$ cat src/rtl/hilo_muldiv_unit.sv
// HI/LO register pair with an iterative multiply/divide engine (MULT/MULTU/DIV/DIVU).
// Result commits WIDTH+2 edges after the start edge; start is ignored while busy, cancel aborts.
module hilo_muldiv_unit #(
  parameter int WIDTH = 32,
  parameter int CNT_W = $clog2(WIDTH + 1)
) (
  input  logic             clk,
  input  logic             rst_n,
  input  logic             start,
  input  logic [1:0]       op,
  input  logic [WIDTH-1:0] a,
  input  logic [WIDTH-1:0] b,
  input  logic             cancel,
  input  logic             wr_hi,
  input  logic             wr_lo,
  input  logic [WIDTH-1:0] wdata,
  output logic             busy,
  output logic             done,
  output logic             div_by_zero,
  output logic [WIDTH-1:0] hi,
  output logic [WIDTH-1:0] lo
);

  typedef enum logic [1:0] {S_IDLE, S_PREP, S_CALC, S_FIX} state_t;

  state_t               state_q, state_d;
  logic [CNT_W-1:0]     cnt_q, cnt_d;
  logic [1:0]           op_q, op_d;
  logic [WIDTH-1:0]     a_q, a_d;
  logic [WIDTH-1:0]     b_q, b_d;
  logic [2*WIDTH-1:0]   acc_q, acc_d;
  logic                 sa_q, sa_d, sb_q, sb_d;
  logic [WIDTH-1:0]     hi_q, hi_d, lo_q, lo_d;
  logic                 done_q, done_d, dz_q, dz_d;

  logic                 accept, commit, is_div, is_signed, dz_op;
  logic [WIDTH-1:0]     mag_a, mag_b, quo, rem;
  logic [WIDTH:0]       mul_sum, rem_sh, div_diff;
  logic [2*WIDTH-1:0]   prod;

  assign accept    = (state_q == S_IDLE) && start && !cancel;
  assign commit    = (state_q == S_FIX) && !cancel;
  assign is_div    = op_q[1];
  assign is_signed = !op_q[0];
  assign dz_op     = is_div && (b_q == '0);

  assign mag_a = (is_signed && a_q[WIDTH-1]) ? -a_q : a_q;
  assign mag_b = (is_signed && b_q[WIDTH-1]) ? -b_q : b_q;

  // Multiply: add multiplicand into the upper half when the LSB is set, then shift right.
  assign mul_sum = {1'b0, acc_q[2*WIDTH-1:WIDTH]} + {1'b0, (acc_q[0] ? b_q : {WIDTH{1'b0}})};

  // Divide: shift the next dividend bit into the partial remainder and try a subtract.
  assign rem_sh   = {acc_q[2*WIDTH-1:WIDTH], acc_q[WIDTH-1]};
  assign div_diff = rem_sh - {1'b0, b_q};

  assign prod = (sa_q ^ sb_q) ? -acc_q : acc_q;
  assign quo  = (sa_q ^ sb_q) ? -acc_q[WIDTH-1:0] : acc_q[WIDTH-1:0];
  assign rem  = sa_q ? -acc_q[2*WIDTH-1:WIDTH] : acc_q[2*WIDTH-1:WIDTH];

  // State register
  always_ff @(posedge clk or negedge rst_n) begin
    if (!rst_n) state_q <= S_IDLE;
    else        state_q <= state_d;
  end

  // Next-state logic
  always_comb begin
    state_d = state_q;
    case (state_q)
      S_IDLE:  if (accept) state_d = S_PREP;
      S_PREP:  state_d = cancel ? S_IDLE : S_CALC;
      S_CALC: begin
        if (cancel)                         state_d = S_IDLE;
        else if (cnt_q == CNT_W'(1))        state_d = S_FIX;
      end
      S_FIX:   state_d = S_IDLE;
      default: state_d = S_IDLE;
    endcase
  end

  // Output logic
  always_comb begin
    busy = (state_q != S_IDLE);
  end

  // Datapath next-state
  always_comb begin
    cnt_d  = cnt_q;
    op_d   = op_q;
    a_d    = a_q;
    b_d    = b_q;
    acc_d  = acc_q;
    sa_d   = sa_q;
    sb_d   = sb_q;
    hi_d   = hi_q;
    lo_d   = lo_q;
    done_d = commit;
    dz_d   = commit && dz_op;

    if (accept) begin
      op_d = op;
      a_d  = a;
      b_d  = b;
    end

    case (state_q)
      S_PREP: begin
        sa_d  = is_signed && a_q[WIDTH-1];
        sb_d  = is_signed && b_q[WIDTH-1];
        acc_d = {{WIDTH{1'b0}}, mag_a};
        b_d   = mag_b;
        cnt_d = CNT_W'(WIDTH);
      end
      S_CALC: begin
        cnt_d = cnt_q - CNT_W'(1);
        if (!is_div)
          acc_d = {mul_sum, acc_q[WIDTH-1:1]};
        else if (!div_diff[WIDTH])
          acc_d = {div_diff[WIDTH-1:0], acc_q[WIDTH-2:0], 1'b1};
        else
          acc_d = {rem_sh[WIDTH-1:0], acc_q[WIDTH-2:0], 1'b0};
      end
      default: ;
    endcase

    if (wr_hi) hi_d = wdata;
    if (wr_lo) lo_d = wdata;

    // The engine result takes priority over a direct write landing on the same edge.
    if (commit) begin
      if (!is_div) begin
        hi_d = prod[2*WIDTH-1:WIDTH];
        lo_d = prod[WIDTH-1:0];
      end else if (dz_op) begin
        hi_d = a_q;
        lo_d = {WIDTH{1'b1}};
      end else begin
        hi_d = rem;
        lo_d = quo;
      end
    end
  end

  always_ff @(posedge clk or negedge rst_n) begin
    if (!rst_n) begin
      cnt_q  <= '0;
      op_q   <= '0;
      a_q    <= '0;
      b_q    <= '0;
      acc_q  <= '0;
      sa_q   <= 1'b0;
      sb_q   <= 1'b0;
      hi_q   <= '0;
      lo_q   <= '0;
      done_q <= 1'b0;
      dz_q   <= 1'b0;
    end else begin
      cnt_q  <= cnt_d;
      op_q   <= op_d;
      a_q    <= a_d;
      b_q    <= b_d;
      acc_q  <= acc_d;
      sa_q   <= sa_d;
      sb_q   <= sb_d;
      hi_q   <= hi_d;
      lo_q   <= lo_d;
      done_q <= done_d;
      dz_q   <= dz_d;
    end
  end

  assign done        = done_q;
  assign div_by_zero = dz_q;
  assign hi          = hi_q;
  assign lo          = lo_q;

endmodule
$ cat config.mk
export PLATFORM = ihp-sg13g2
export DESIGN_NAME = hilo_muldiv_unit
export DESIGN_NICKNAME = d
export VERILOG_FILES = /design/src/rtl/hilo_muldiv_unit.sv
export SDC_FILE = /design/constraint.sdc
export NUM_CORES = 1
export LEC_CHECK = 0
export BUFFER_PORTS_ARGS = -buffer_cell sg13g2_buf_2
export CAP_MARGIN = 0
export CORE_MARGIN = 22
export CORE_UTILIZATION = 44
export CTS_CLUSTER_DIAMETER = 100
export DETAILED_ROUTE_END_ITERATION = 6
export GPL_TIMING_DRIVEN = 0
export SETUP_SLACK_MARGIN = 0.02
export SLEW_MARGIN = 20
export SYNTH_ARGS = -nofsm -noshare
export SYNTH_HDL_FRONTEND = slang
export SYNTH_SLANG_ARGS = --single-unit
$ cat constraint.sdc
create_clock -name clk -period 2.6 [get_ports clk]
set_input_delay 0.26 -clock clk [delete_from_list [all_inputs] [get_ports clk]]
set_output_delay 0.26 -clock clk [all_outputs]
set_load 0.02 [all_outputs]
* Yosys cells after proc, flatten, opt, wreduce, memory -nomap -nowiden *
Cells that the tools add are included.

word-level totals
  output and inout port bits = 67
  bits in writable memories = 0
  flip-flop bits (word level) = 206
  bits in latches = 0
  word-level logic and storage cells = 71
  memories kept = 0
  ROM bits = 0

operators by class
  multiply operators = 0
  bitwise logic cells = 1
  reductions and logical operators = 18
  eq/ne operators = 7
  $add $sub $neg = 8
  $lt $le $gt $ge = 0
  shift-type cells = 0
  divide/modulo/power cells = 0
  multiplexer cells = 25

operator list
  operator                                              number
  2-to-1 mux 32 bit                                     15
  2-to-1 mux 64 bit                                     3
  negator 32 bit                                        4
  one-hot mux 64 bit (2 select lines)                   1
  negator 64 bit                                        1
  adder 32 x 32 -> 33 bit                               1
  subtractor 33 x 32 -> 33 bit                          1
  zero test 32 bit                                      1
  one-hot mux 6 bit (2 select lines)                    1
  nonzero test 2 bit                                    5
  2-to-1 mux 2 bit                                      4
  one-hot mux 2 bit (4 select lines)                    1
  logical AND 1 bit                                     7
  equality test 6 x 1 -> 1 bit (second input constant)  1
  subtractor 6 x 1 -> 6 bit (second input constant)     1
  equality test 2 bit (second input constant)           2
  != test 2 bit (second input constant)                 2
  AND reduction 2 bit                                   2
  != test 3 bit (second input constant)                 1
  equality test 2 x 1 -> 1 bit (second input constant)  1
  zero test 1 bit                                       2
  zero test 2 bit                                       1
  bitwise XOR 1 bit                                     1

* Longest topological paths before layout *
Gate-level depths: netlist (run 1).

  depth in word-level cells = 5
  depth in mapped cells = 19

* Least setup slack after synthesis (run 1) *
Ideal clock, no wire load.

  path kind = flip-flop to flip-flop
  from = register acc_q[1]
  to = register hi_q[19] (netlist: hi[19])
  clock period less this slack = 2.202 ns
  cell stages (with the launch flop) = 18
  setup time = 0.139 ns
  setup slack = 0.398 ns
  buffers on the path = 5
  arrival = 2.064 ns
  required time = 2.461 ns
  path through = dfrbpq_1 > buf_8 > nor4_2 > and4_1 > nand2b_2 > nor4_2 > and4_1 > buf_8 > nand4_1 > buf_4 > nor3_2 > nand2b_2 > buf_4 > or2_1 > buf_4 > o21ai_1 > xnor2_1 > a221oi_1

on the way
  word-level cells in the longest chain between the ends = 4

ends and longest elaborated chain
  element                   RTL line  text
  start: declaration        31        logic [2*WIDTH-1:0] acc_q, acc_d;
  start signal: assignment  151       acc_q <= '0;
  start signal: assignment  163       acc_q <= acc_d;
  negator 64 bit            57        assign prod = (sa_q ^ sb_q) ? -acc_q : acc_q;
  2-to-1 mux 64 bit         57
  2-to-1 mux 32 bit         132       if (!is_div) begin
  2-to-1 mux 32 bit         131       if (commit) begin
  end signal: assignment    166       hi_q <= hi_d;
  end: declaration          33        logic [WIDTH-1:0] hi_q, hi_d, lo_q, lo_d;

No other way between the ends.
A chain may end at the register's enable or synchronous reset.

* Worst setup path after layout (run 1) *
  from = register acc_q[33]
  to = register acc_q[35]

on the way
  word-level cells in the longest chain between the ends = 4

ends and longest elaborated chain
  element                                  RTL line  text
  subtractor 33 x 32 -> 33 bit             55        assign div_diff = rem_sh - {1'b0, b_q};
  2-to-1 mux 64 bit                        119       else if (!div_diff[WIDTH])
  2-to-1 mux 64 bit (*)                    117       if (!is_div)
  one-hot mux 64 bit (2 select lines) (*)  107       case (state_q)

Every way passes the cells marked *; elsewhere a longest branch is shown, timed or not.

==> impl_metrics.env, run 1 <==
export IMPL_outcome="finished with violations"
export IMPL_violated_checks="setup timing"
export IMPL_dp_final_hpwl_um=90500
export IMPL_cts_root_buf="buf_8"
export IMPL_crit_reg2reg_capture="acc_q[35]"
export IMPL_n_antenna_cell=0
export IMPL_route_detailed_wl_per_inst_um=34.9
export IMPL_maxCapViolCount=0
export IMPL_first_pass_grt_wire_length_um=160000
export IMPL_power_leakage_nw=2420
export IMPL_seq_area_frac_synth=0.298
export IMPL_layout_common_cells="548 x buf_1, 412 x o21ai_1, 272 x nand2_1, 245 x buf_2, 198 x dfrbpq_1"
export IMPL_std_cell_rows=73
export IMPL_timing_critical_path_from="acc_q[33]"
export IMPL_critical_path_arrival_ns=2.89
export IMPL_synth_top_cell_area_share=0.298
export IMPL_gr_usage_metal3=0.220
export IMPL_die_width_um=321
export IMPL_via_count_of_the_first_global_routing_pass=20800
export IMPL_slew_viol_final=0
export IMPL_hold_path_startpoint="a[5]"
export IMPL_timing_hold_worst_path_depth=3
export IMPL_finalHoldViolCount=0
export IMPL_postSynthRegisterBits=206
export IMPL_final_layout_size_suffix_gt1_frac=0.165
export IMPL_syn_warnings=1
export IMPL_synthToLayoutAreaGrowth_pct=26.0
export IMPL_dieArea_sq_um=103000
export IMPL_setup_repair_after_global_routing_missed_its_margin="yes"
export IMPL_mostFrequentLayoutCell="buf_1"
export IMPL_initial_antenna_violation_count=0
export IMPL_vdd_drop_max_uv=9870
export IMPL_pins_over_their_fanout_limit=0
export IMPL_flop_to_flop_setup_slack_ns=-0.08
export IMPL_critical_path_required_ns=2.81
export IMPL_global_route_usage_metal4=0.0222
export IMPL_max_clock_path_buffers=3
export IMPL_die_height_um=321
export IMPL_power_density_nw_per_um2=428
export IMPL_post_synth_cell_area_avg_sq_um=12.7
export IMPL_critical_path_class="register to register"
export IMPL_grt_overflow_total=0
export IMPL_final_antenna_violating_net_count=0
export IMPL_timing_final_crit_share=1.03
export IMPL_max_clock_freq_mhz=373
export IMPL_taps=0
export IMPL_io_pins=171
export IMPL_netlist_area_sq_um=33800
export IMPL_clk_latency_ns=0.34
export IMPL_drc=0
export IMPL_place_gp_congestion=0.526
export IMPL_netlist_instances=2658
export IMPL_critPathSlowestCell="dfrbpq_2"
export IMPL_worst_slack_placed_ns=-1.37
export IMPL_post_route_min_period_ns=2.68
export IMPL_top_usage_layer="Metal2"
export IMPL_quantity_of_i_o_buffers_inserted_on_ports=168
export IMPL_r2r_worst_path_cells=32
export IMPL_routed_wirelength_um=114000
export IMPL_tritoncts="done"
export IMPL_yosysUniqueCellTypes=37
export IMPL_slowest_delay_ns=0.20
export IMPL_worst_r2r_startpoint="acc_q[33]"
export IMPL_clock_sink_count=206
export IMPL_whs_ns=0.0865
export IMPL_finClkSkew_ns=0.0263
export IMPL_post_route_worst_setup_slack_ns=-0.0839
export IMPL_final_core_utilization=0.558
export IMPL_start_util=0.442
export IMPL_use_metal2=0.314
export IMPL_detail_route_vias_per_cell=6.88
export IMPL_largest_area_contributor_in_the_synthesized_netlist="dfrbpq_1"
export IMPL_cts_hold_repair_buffers=0
export IMPL_finalNetCount=3373
export IMPL_worst_setup_path_end_kind="register"
export IMPL_drt_first_pass_iters=5
export IMPL_grt_use_total=0.136
export IMPL_critical_path_max_fanout=8
export IMPL_most_area_consuming_cells_after_synthesis="dfrbpq_1 30%, o21ai_1 11%, xnor2_1 7.9%"
export IMPL_pin_count_of_the_biggest_net_entering_global_routing=9
export IMPL_drt_iter0_drc=2262
export IMPL_power_w=0.0182
export IMPL_num_vias=22500
export IMPL_worst_pin_slew_ns=0.514
export IMPL_cts_buffers=32
export IMPL_timing_critical_path_mode_cell="buf_1"
export IMPL_core_region_area_sq_um=76400
export IMPL_crit_path_start_kind="register"
export IMPL_hp_class="input port to register"
export IMPL_clkSlewWorstSetupHoldPaths_ns=0.03
export IMPL_slew_limit_headroom=0.795
export IMPL_synthesis_nets=2762
export IMPL_clock_tree_htree_level_count=2
export IMPL_setup_viol=21
export IMPL_holdPathEnd="a_q[5]"
-- final cells by class --
type / count / area [sq um]
fill: 4258 / 33800
multi-input combinational: 2010 / 20500
inverter: 90 / 512
buffer: 335 / 3610
sequential: 206 / 10100
clock buffer: 34 / 1430
clock inverter: 3 / 20.0
timing repair buffer: 594 / 6460
-- registers in the layout (all words and copies together) (netlist names) --
register,cells
acc_q,64
sb_q,1
op_q,2
div_by_zero,1
hi,32
done,1
cnt_q,6
b_q,32
state_q,2
sa_q,1
a_q,32
lo,32
-- critical path, delay by kind of cell (launching register included) --
kind                   cells  cell delay (ns)
flip-flops                 1             0.20
XOR/XNOR                   2             0.18
AND/OR/NAND/NOR            4             0.30
buffers and inverters     24             1.70
AO/OA/AOI/OAI              2             0.17
-- worst max path at each step --
stage,endpoint,slack [ns],cells past startpoint
CTS,acc_q[55],-0.02,29
floorplan,hi[19],0.40,17
global placement,lo[9],-0.70,1
finish,acc_q[35],-0.08,32
detailed placement,acc_q[38],-1.37,21
global route,hi[9],-0.21,22
-- power breakdown --
| part | switching [W] | internal, W |
|---|---|---|
| clock | 0.00103 | 0.00176 |
| combinational | 0.00583 | 0.00410 |
| sequential | 0.000216 | 0.00529 |
| total | 0.00707 | 0.0111 |
-- metrics by stage --
step,setup TNS [ns],instances,area (sq um)
3_5_place_dp,-64.74,3061,37000
6_report,-0.591,3272,42600
5_1_grt,-9.76,3272,42600
3_3_place_gp,-116.79,2826,35300
4_1_cts,-0.0425,3185,40300
2_1_floorplan,0,2658,33800
-- layer usage --
layer | wire (um) | part of all wire
Metal2 | 50200 | 0.44
Metal3 | 50400 | 0.44
Metal4 | 13200 | 0.12
Metal5 | 484 | 0.0042
-- cells in the mapped netlist --
cell type	n
nor2_2	2
nor3_2	3
nor4_1	22
a21oi_1	205
a21o_1	37
xor2_1	50
buf_1	240
xnor2_1	185
buf_4	46
or4_1	8
or2_1	15
a21oi_2	3
or3_1	11
nand3b_1	17
nand2_1	305
inv_1	86
and4_1	12
o21ai_1	412
buf_2	55
nor2_1	161
nand2b_2	4
inv_2	4
nor3_1	63
nor2b_2	1
and2_1	29
a22oi_1	105
and3_1	14
buf_8	11
nand2_2	3
nand4_1	24
nand3_1	78
nor4_2	6
a221oi_1	37
nor2b_1	71
nand2b_1	86
mux2_1	41
dfrbpq_1	206
-- cell families after synthesis --
group,after synthesis,share of synthesized area
simple gates,935,0.240
compound gates,799,0.230
buf+inv,442,0.108
xor+xnor,235,0.101
flops,206,0.298
mux,41,0.0220
-- repair_timing --
| item | in CTS | in global routing |
|---|---|---|
| endpoints found under the setup margin | 100 | 97 |
| pin swaps | 53 | 104 |
| resized for setup | 183 | 196 |
| setup buffers | 95 | 111 |
Note: power is estimated with default switching activity, not from simulation.
==> run 2, diff against run 1 <==
--- a/config.mk
+++ b/config.mk
@@ -5,6 +5,7 @@
 export SDC_FILE = /design/constraint.sdc
 export NUM_CORES = 1
 export LEC_CHECK = 0
+export ABC_AREA = 1
 export BUFFER_PORTS_ARGS = -buffer_cell sg13g2_buf_2
 export CAP_MARGIN = 0
 export CORE_MARGIN = 22
==> constraint.sdc (replaced) <==
create_clock -name clk -period 3.4 [get_ports clk]
set_input_delay 0.34 -clock clk [delete_from_list [all_inputs] [get_ports clk]]
set_output_delay 0.34 -clock clk [all_outputs]
set_load 0.02 [all_outputs]
==> run 2 against run 1 <==
  * The run still ends with setup timing unresolved
  * Clock power down 22%
  * Register-to-register slack worse by 0.61 ns
  * Worst setup slack worse by 0.61 ns
  * Combinational power down 17%
  * Wire length down 9.3%
  * First-iteration DRC count down 23%
  * Sequential power down 14%
  * Largest power group unchanged
  * Power down 17%
  * Via count down 8.7%
  * Critical path depth up 24
  * Clock skew down 0.0036 ns
==> impl_metrics.env, run 2 <==
export IMPL_drt_iter0_drc=1751
export IMPL_grt_use_total=0.138
export IMPL_core_region_area_sq_um=66900
export IMPL_synth_top_cell_area_share=0.338
export IMPL_first_pass_grt_wire_length_um=145000
export IMPL_die_width_um=305
export IMPL_power_density_nw_per_um2=397
export IMPL_critical_path_max_fanout=5
export IMPL_worst_pin_slew_ns=0.422
export IMPL_n_antenna_cell=0
export IMPL_io_pins=171
export IMPL_maxCapViolCount=0
export IMPL_num_vias=20600
export IMPL_cts_hold_repair_buffers=0
export IMPL_timing_final_crit_share=1.21
export IMPL_outcome="finished with violations"
export IMPL_max_clock_freq_mhz=244
export IMPL_dieArea_sq_um=92800
export IMPL_netlist_area_sq_um=29900
export IMPL_power_w=0.0151
export IMPL_max_clock_path_buffers=3
export IMPL_drc=0
export IMPL_syn_warnings=1
export IMPL_cts_root_buf="buf_8"
export IMPL_clock_sink_count=206
export IMPL_synthMostInstantiatedCell="nand2_1"
export IMPL_critical_path_arrival_ns=4.29
export IMPL_slew_viol_final=0
export IMPL_synthesis_nets=2593
export IMPL_vdd_drop_max_uv=8580
export IMPL_synth_flop_cell="dfrbpq_1"
export IMPL_finalHoldViolCount=0
export IMPL_std_cell_rows=68
export IMPL_final_layout_size_suffix_gt1_frac=0.158
export IMPL_postSynthRegisterBits=206
export IMPL_via_count_of_the_first_global_routing_pass=19000
export IMPL_worst_setup_path_end_kind="register"
export IMPL_start_util=0.447
export IMPL_slew_limit_headroom=0.832
export IMPL_top_cells_by_instance_count_after_synthesis="351 x nand2_1, 284 x o21ai_1, 252 x inv_1, 248 x a21oi_1, 217 x nor2_1"
export IMPL_hp_class="input port to register"
export IMPL_mostFrequentLayoutCell="buf_1"
export IMPL_setup_repair_after_global_routing_missed_its_margin="yes"
export IMPL_grt_overflow_total=0
export IMPL_power_leakage_nw=2020
export IMPL_layout_common_cells="587 x buf_1, 315 x nand2_1, 284 x o21ai_1, 251 x inv_1, 210 x a21oi_1"
export IMPL_hold_path_startpoint="a[6]"
export IMPL_dp_final_hpwl_um=79300
export IMPL_largest_reg_flops=64
export IMPL_finClkSkew_ns=0.0227
export IMPL_pins_over_their_fanout_limit=0
export IMPL_drt_first_pass_iters=5
export IMPL_route_detailed_wl_per_inst_um=32.6
export IMPL_critPathSlowestCell="dfrbpq_1"
export IMPL_die_height_um=305
export IMPL_setup_viol=97
export IMPL_post_synth_cell_area_avg_sq_um=12.0
export IMPL_yosysUniqueCellTypes=34
export IMPL_seq_area_frac_synth=0.338
export IMPL_quantity_of_i_o_buffers_inserted_on_ports=169
export IMPL_synthToLayoutAreaGrowth_pct=27.6
export IMPL_critical_path_required_ns=3.59
export IMPL_violated_checks="setup timing"
export IMPL_largest_area_contributor_in_the_synthesized_netlist="dfrbpq_1"
export IMPL_clk_latency_ns=0.34
export IMPL_final_core_utilization=0.570
export IMPL_worst_r2r_startpoint="b_q[0]"
export IMPL_post_route_min_period_ns=4.10
export IMPL_routed_wirelength_um=104000
export IMPL_most_area_consuming_cells_after_synthesis="dfrbpq_1 34%, o21ai_1 8.6%, nand2_1 8.5%"
export IMPL_pin_count_of_the_biggest_net_entering_global_routing=9
export IMPL_slowest_delay_ns=0.18
export IMPL_timing_critical_path_mode_cell="buf_1"
export IMPL_taps=0
export IMPL_max_flop_register="acc_q"
export IMPL_clkSlewWorstSetupHoldPaths_ns=0.03
export IMPL_tritoncts="done"
export IMPL_initial_antenna_violation_count=0
export IMPL_critical_path_class="register to register"
export IMPL_detail_route_vias_per_cell=6.48
export IMPL_timing_critical_path_from="b_q[0]"
export IMPL_finalNetCount=3272
export IMPL_place_gp_congestion=0.588
export IMPL_post_route_worst_setup_slack_ns=-0.699
export IMPL_netlist_instances=2489
export IMPL_crit_path_start_kind="register"
export IMPL_clock_tree_htree_level_count=2
export IMPL_final_antenna_violating_net_count=0
export IMPL_cts_buffers=33
-- run 2: cell types whose count changed in the layout (fill, tap and decap cells not counted), sizes merged, moves of 26 or more --
cell and change:
inv +194, o21ai -128, xnor2 -122, nand3 +93
nor2 +88, buf -76, nand2 +64, a21oi +46
nand2b -45, nor3 +39, xor2 -37, mux2 -31
a221oi -26
-- run 2: final cells by class --
type                            instances  area [sq um]
Buffer                                206          2070
Clock buffer                           35          1460
Clock inverter                          6          39.9
Fill cell                            3866         28700
Inverter                              281          1650
Multi-Input combinational cell       1794         16800
Sequential cell                       206         10100
Timing Repair Buffer                  646          6030
-- run 2: kinds of logic (layout without fill, tap and decap cells) --
logic type / after synthesis / in the layout / synth area share
AO/OA/AOI/OAI: 665 / 665 / 0.214
XOR/XNOR: 76 / 76 / 0.0369
buffers and inverters: 489 / 1174 / 0.115
flip-flops: 206 / 206 / 0.338
multiplexers: 10 / 10 / 0.00607
AND/OR/NAND/NOR: 1043 / 1043 / 0.291
-- run 2: per-stage QoR --
stage	cell area [sq um]	setup TNS, ns	hold slack, ns	setup WS, ns	cells
5_1_grt	38100	-59.17	0.156	-1.03	3174
6_report	38100	-29.09	0.199	-0.699	3174
2_1_floorplan	29900	0	0.262	0.112	2489
4_1_cts	36300	-17.02	0.163	-0.431	3066
3_5_place_dp	32600	-65.33	0.289	-0.940	2819
3_3_place_gp	31400	-26.04	0.278	-0.485	2658
-- run 2: worst paths after layout --
kind / to / slack (ns) / cells past startpoint
max in group asynchronous: acc_q[41] / 1.93 / 5
max: b_q[5] / -0.70 / 56
min in group asynchronous: acc_q[29] / 0.74 / 3
min reg2reg: lo[10] / 0.29 / 2
max reg2reg: b_q[5] / -0.70 / 56
min: a_q[6] / 0.20 / 3
-- run 2: repair_timing --
item,in CTS,in global routing
setup buffers,206,218
pin swaps,49,90
gates resized for setup,124,129
setup endpoints to repair,102,111
-- run 2: per-layer routing --
metal / GRT usage / share of wire / vias to the layer above / wire, um
Metal5: 0.000772 / 0.0058 / - / 604
Metal1: - / - / 9769 / -
Metal4: 0.0188 / 0.11 / 55 / 11800
Metal2: 0.314 / 0.43 / 9493 / 44200
Metal3: 0.228 / 0.45 / 1252 / 47000
-- run 2: power by group --
group | internal [W] | switching (W)
Combinational | 0.00278 | 0.00546
Clock | 0.00137 | 0.000808
Sequential | 0.00445 | 0.000265
Total | 0.00859 | 0.00653
-- run 2: critical path: cells and delay by family (launching register included) --
family                 cells  cell delay [ns]
AO/OA/AOI/OAI              1             0.08
flip-flops                 1             0.18
AND/OR/NAND/NOR            6             0.34
buffers and inverters     49             3.38
==> run 3, diff against run 2 <==
--- a/config.mk
+++ b/config.mk
@@ -8,11 +8,14 @@
 export ABC_AREA = 1
 export BUFFER_PORTS_ARGS = -buffer_cell sg13g2_buf_2
 export CAP_MARGIN = 0
+export CELL_PAD_IN_SITES_DETAIL_PLACEMENT = 1
+export CELL_PAD_IN_SITES_GLOBAL_PLACEMENT = 2
 export CORE_MARGIN = 22
-export CORE_UTILIZATION = 44
+export CORE_UTILIZATION = 40
 export CTS_CLUSTER_DIAMETER = 100
 export DETAILED_ROUTE_END_ITERATION = 6
 export GPL_TIMING_DRIVEN = 0
+export PLACE_DENSITY = 0.91
 export SETUP_SLACK_MARGIN = 0.02
 export SLEW_MARGIN = 20
 export SYNTH_ARGS = -nofsm -noshare
==> run 3 against run 2 <==
  * Critical path depth is 4 higher
  * The flow still finishes with violations (setup timing)
  * First-iteration DRC count up 19%
  * Wire length rose by 22%
  * Clock power grew 18%
  * Register-to-register slack lost 0.30 ns
  * Utilization down 4.3 points
  * Flip-flop and latch count unchanged
==> impl_metrics.env, run 3 (synthesized netlist as in run 2, its figures left out) <==
export IMPL_slew_limit_headroom=0.817
export IMPL_quantity_of_i_o_buffers_inserted_on_ports=169
export IMPL_grt_use_total=0.148
export IMPL_max_clock_freq_mhz=227
export IMPL_dp_final_hpwl_um=91600
export IMPL_timing_hold_worst_path_depth=3
export IMPL_worst_path_dominant_cell_family="buffers and inverters"
export IMPL_finalNetCount=3349
export IMPL_drt_iter0_drc=2075
export IMPL_critPathSlowestCell="dfrbpq_1"
export IMPL_io_pins=171
export IMPL_clk_latency_ns=0.32
export IMPL_flop_to_flop_setup_slack_ns=-1.00
export IMPL_slowest_delay_ns=0.19
export IMPL_finClkSkew_ns=0.0195
export IMPL_worst_pin_slew_ns=0.459
export IMPL_finalHoldViolCount=0
export IMPL_num_vias=22000
export IMPL_die_height_um=317
export IMPL_outcome="finished with violations"
export IMPL_critical_path_required_ns=3.58
export IMPL_core_region_area_sq_um=74300
export IMPL_hp_class="input port to register"
export IMPL_whs_ns=0.209
export IMPL_maxCapViolCount=0
export IMPL_tritoncts="done"
export IMPL_power_leakage_nw=2070
export IMPL_detail_route_vias_per_cell=6.76
export IMPL_vdd_drop_max_uv=18700
export IMPL_clkSlewWorstSetupHoldPaths_ns=0.03
export IMPL_filler_cells_inserted=5578
export IMPL_holdPathEnd="a_q[12]"
export IMPL_r2r_worst_path_cells=60
export IMPL_cts_buffers=38
export IMPL_post_route_worst_setup_slack_ns=-1.00
export IMPL_std_cell_rows=72
export IMPL_drc=0
export IMPL_critical_path_class="register to register"
export IMPL_max_clock_path_buffers=3
export IMPL_cts_hold_repair_buffers=0
export IMPL_die_width_um=317
export IMPL_mostFrequentLayoutCell="buf_1"
export IMPL_clock_tree_htree_level_count=3
export IMPL_worst_setup_path_end_kind="register"
export IMPL_start_util=0.402
export IMPL_setup_viol=111
export IMPL_n_antenna_cell=0
export IMPL_crit_reg2reg_capture="b_q[6]"
export IMPL_worst_r2r_startpoint="b_q[0]"
export IMPL_crit_path_start_kind="register"
export IMPL_cts_root_buf="buf_8"
export IMPL_final_antenna_violating_net_count=0
export IMPL_clock_sink_count=206
export IMPL_taps=0
export IMPL_largest_reg_flops=64
export IMPL_violated_checks="setup timing"
export IMPL_pin_count_of_the_biggest_net_entering_global_routing=9
export IMPL_hold_path_startpoint="a[12]"
export IMPL_first_pass_grt_wire_length_um=167000
export IMPL_synthToLayoutAreaGrowth_pct=31.1
export IMPL_route_detailed_wl_per_inst_um=38.7
export IMPL_timing_critical_path_mode_cell="buf_1"
export IMPL_slew_viol_final=0
export IMPL_post_route_min_period_ns=4.40
export IMPL_dieArea_sq_um=101000
export IMPL_final_layout_size_suffix_gt1_frac=0.164
export IMPL_routed_wirelength_um=126000
export IMPL_initial_antenna_violation_count=0
export IMPL_power_density_nw_per_um2=411
export IMPL_critical_path_arrival_ns=4.58
export IMPL_grt_overflow_total=0
export IMPL_timing_final_crit_share=1.29
export IMPL_critical_path_max_fanout=5
export IMPL_setup_repair_after_global_routing_missed_its_margin="yes"
export IMPL_layout_common_cells="654 x buf_1, 312 x nand2_1, 284 x o21ai_1, 247 x inv_1, 206 x nor2_1"
export IMPL_worst_path_buf_inv=52
export IMPL_via_count_of_the_first_global_routing_pass=20400
export IMPL_drt_first_pass_iters=5
export IMPL_place_gp_congestion=0.577
export IMPL_max_flop_register="acc_q"
export IMPL_final_core_utilization=0.527
export IMPL_pins_over_their_fanout_limit=0
[run 3: cell count changes in the layout (fill, tap and decap cells not counted), moves of 4 or more]
cell and delta:
buf_1 +67, buf_2 +4, inv_1 -4, a21oi_2 +7, a21oi_1 -7, buf_16 +9
[run 3: cell type report]
class	count	area (sq um)	area share
Clock inverter	7	47.2	0.00120
Multi-Input combinational cell	1794	16900	0.431
Buffer	206	2040	0.0520
Timing Repair Buffer	718	6660	0.170
Clock buffer	44	1780	0.0454
Sequential cell	206	10100	0.258
Inverter	281	1690	0.0430
[run 3: worst max-delay path by stage]
stage,from,depth (start not counted),to,slack [ns]
final,b_q[0],60,b_q[6],-1.00
after detailed placement,acc_q[0],40,hi[20],-1.41
after floorplan,b_q[1],46,hi[23],0.11
after global placement,b_q[1],45,hi[28],-0.66
after CTS,b_q[0],59,b_q[20],-0.55
after global routing,b_q[0],60,b_q[6],-1.26
[run 3: worst min-delay path: stages]
cell     delay (ns)
buf_2          0.05
nor2_1         0.03
a21oi_1        0.04
[run 3: layer usage]
metal	GRT usage	routed length, um	vias to the layer above
Metal5	0.000706	809	-
Metal4	0.0356	16100	72
Metal3	0.236	54000	1521
Metal2	0.333	55200	10500
Metal1	-	-	9907
[run 3: repair_timing]
action / CTS / global route
resized for setup: 140 / 141
cloned: 0 / 0
pin swaps: 57 / 86
setup buffers: 230 / 252
endpoints found under the setup margin: 104 / 111
endpoints found under the hold margin: 0 / 0
[run 3: stage by stage]
step | power, W | setup TNS (ns) | cells | cell area (sq um) | setup slack (ns)
after floorplan | 0.00962 | 0 | 2489 | 29900 | 0.112
after global placement | 0.0118 | -33.52 | 2658 | 31400 | -0.661
after detailed placement | 0.0125 | -81.35 | 2822 | 32600 | -1.41
after CTS | 0.0153 | -34.78 | 3103 | 37000 | -0.552
after global routing | 0.0169 | -75.36 | 3256 | 39200 | -1.26
final | 0.0161 | -43.50 | 3256 | 39200 | -1.00
[run 3: power breakdown]
part / switching [W] / internal (W) / total, W
sequential: 0.000313 / 0.00445 / 0.00476
combinational: 0.00598 / 0.00279 / 0.00877
clock: 0.000907 / 0.00167 / 0.00258
total: 0.00720 / 0.00891 / 0.0161
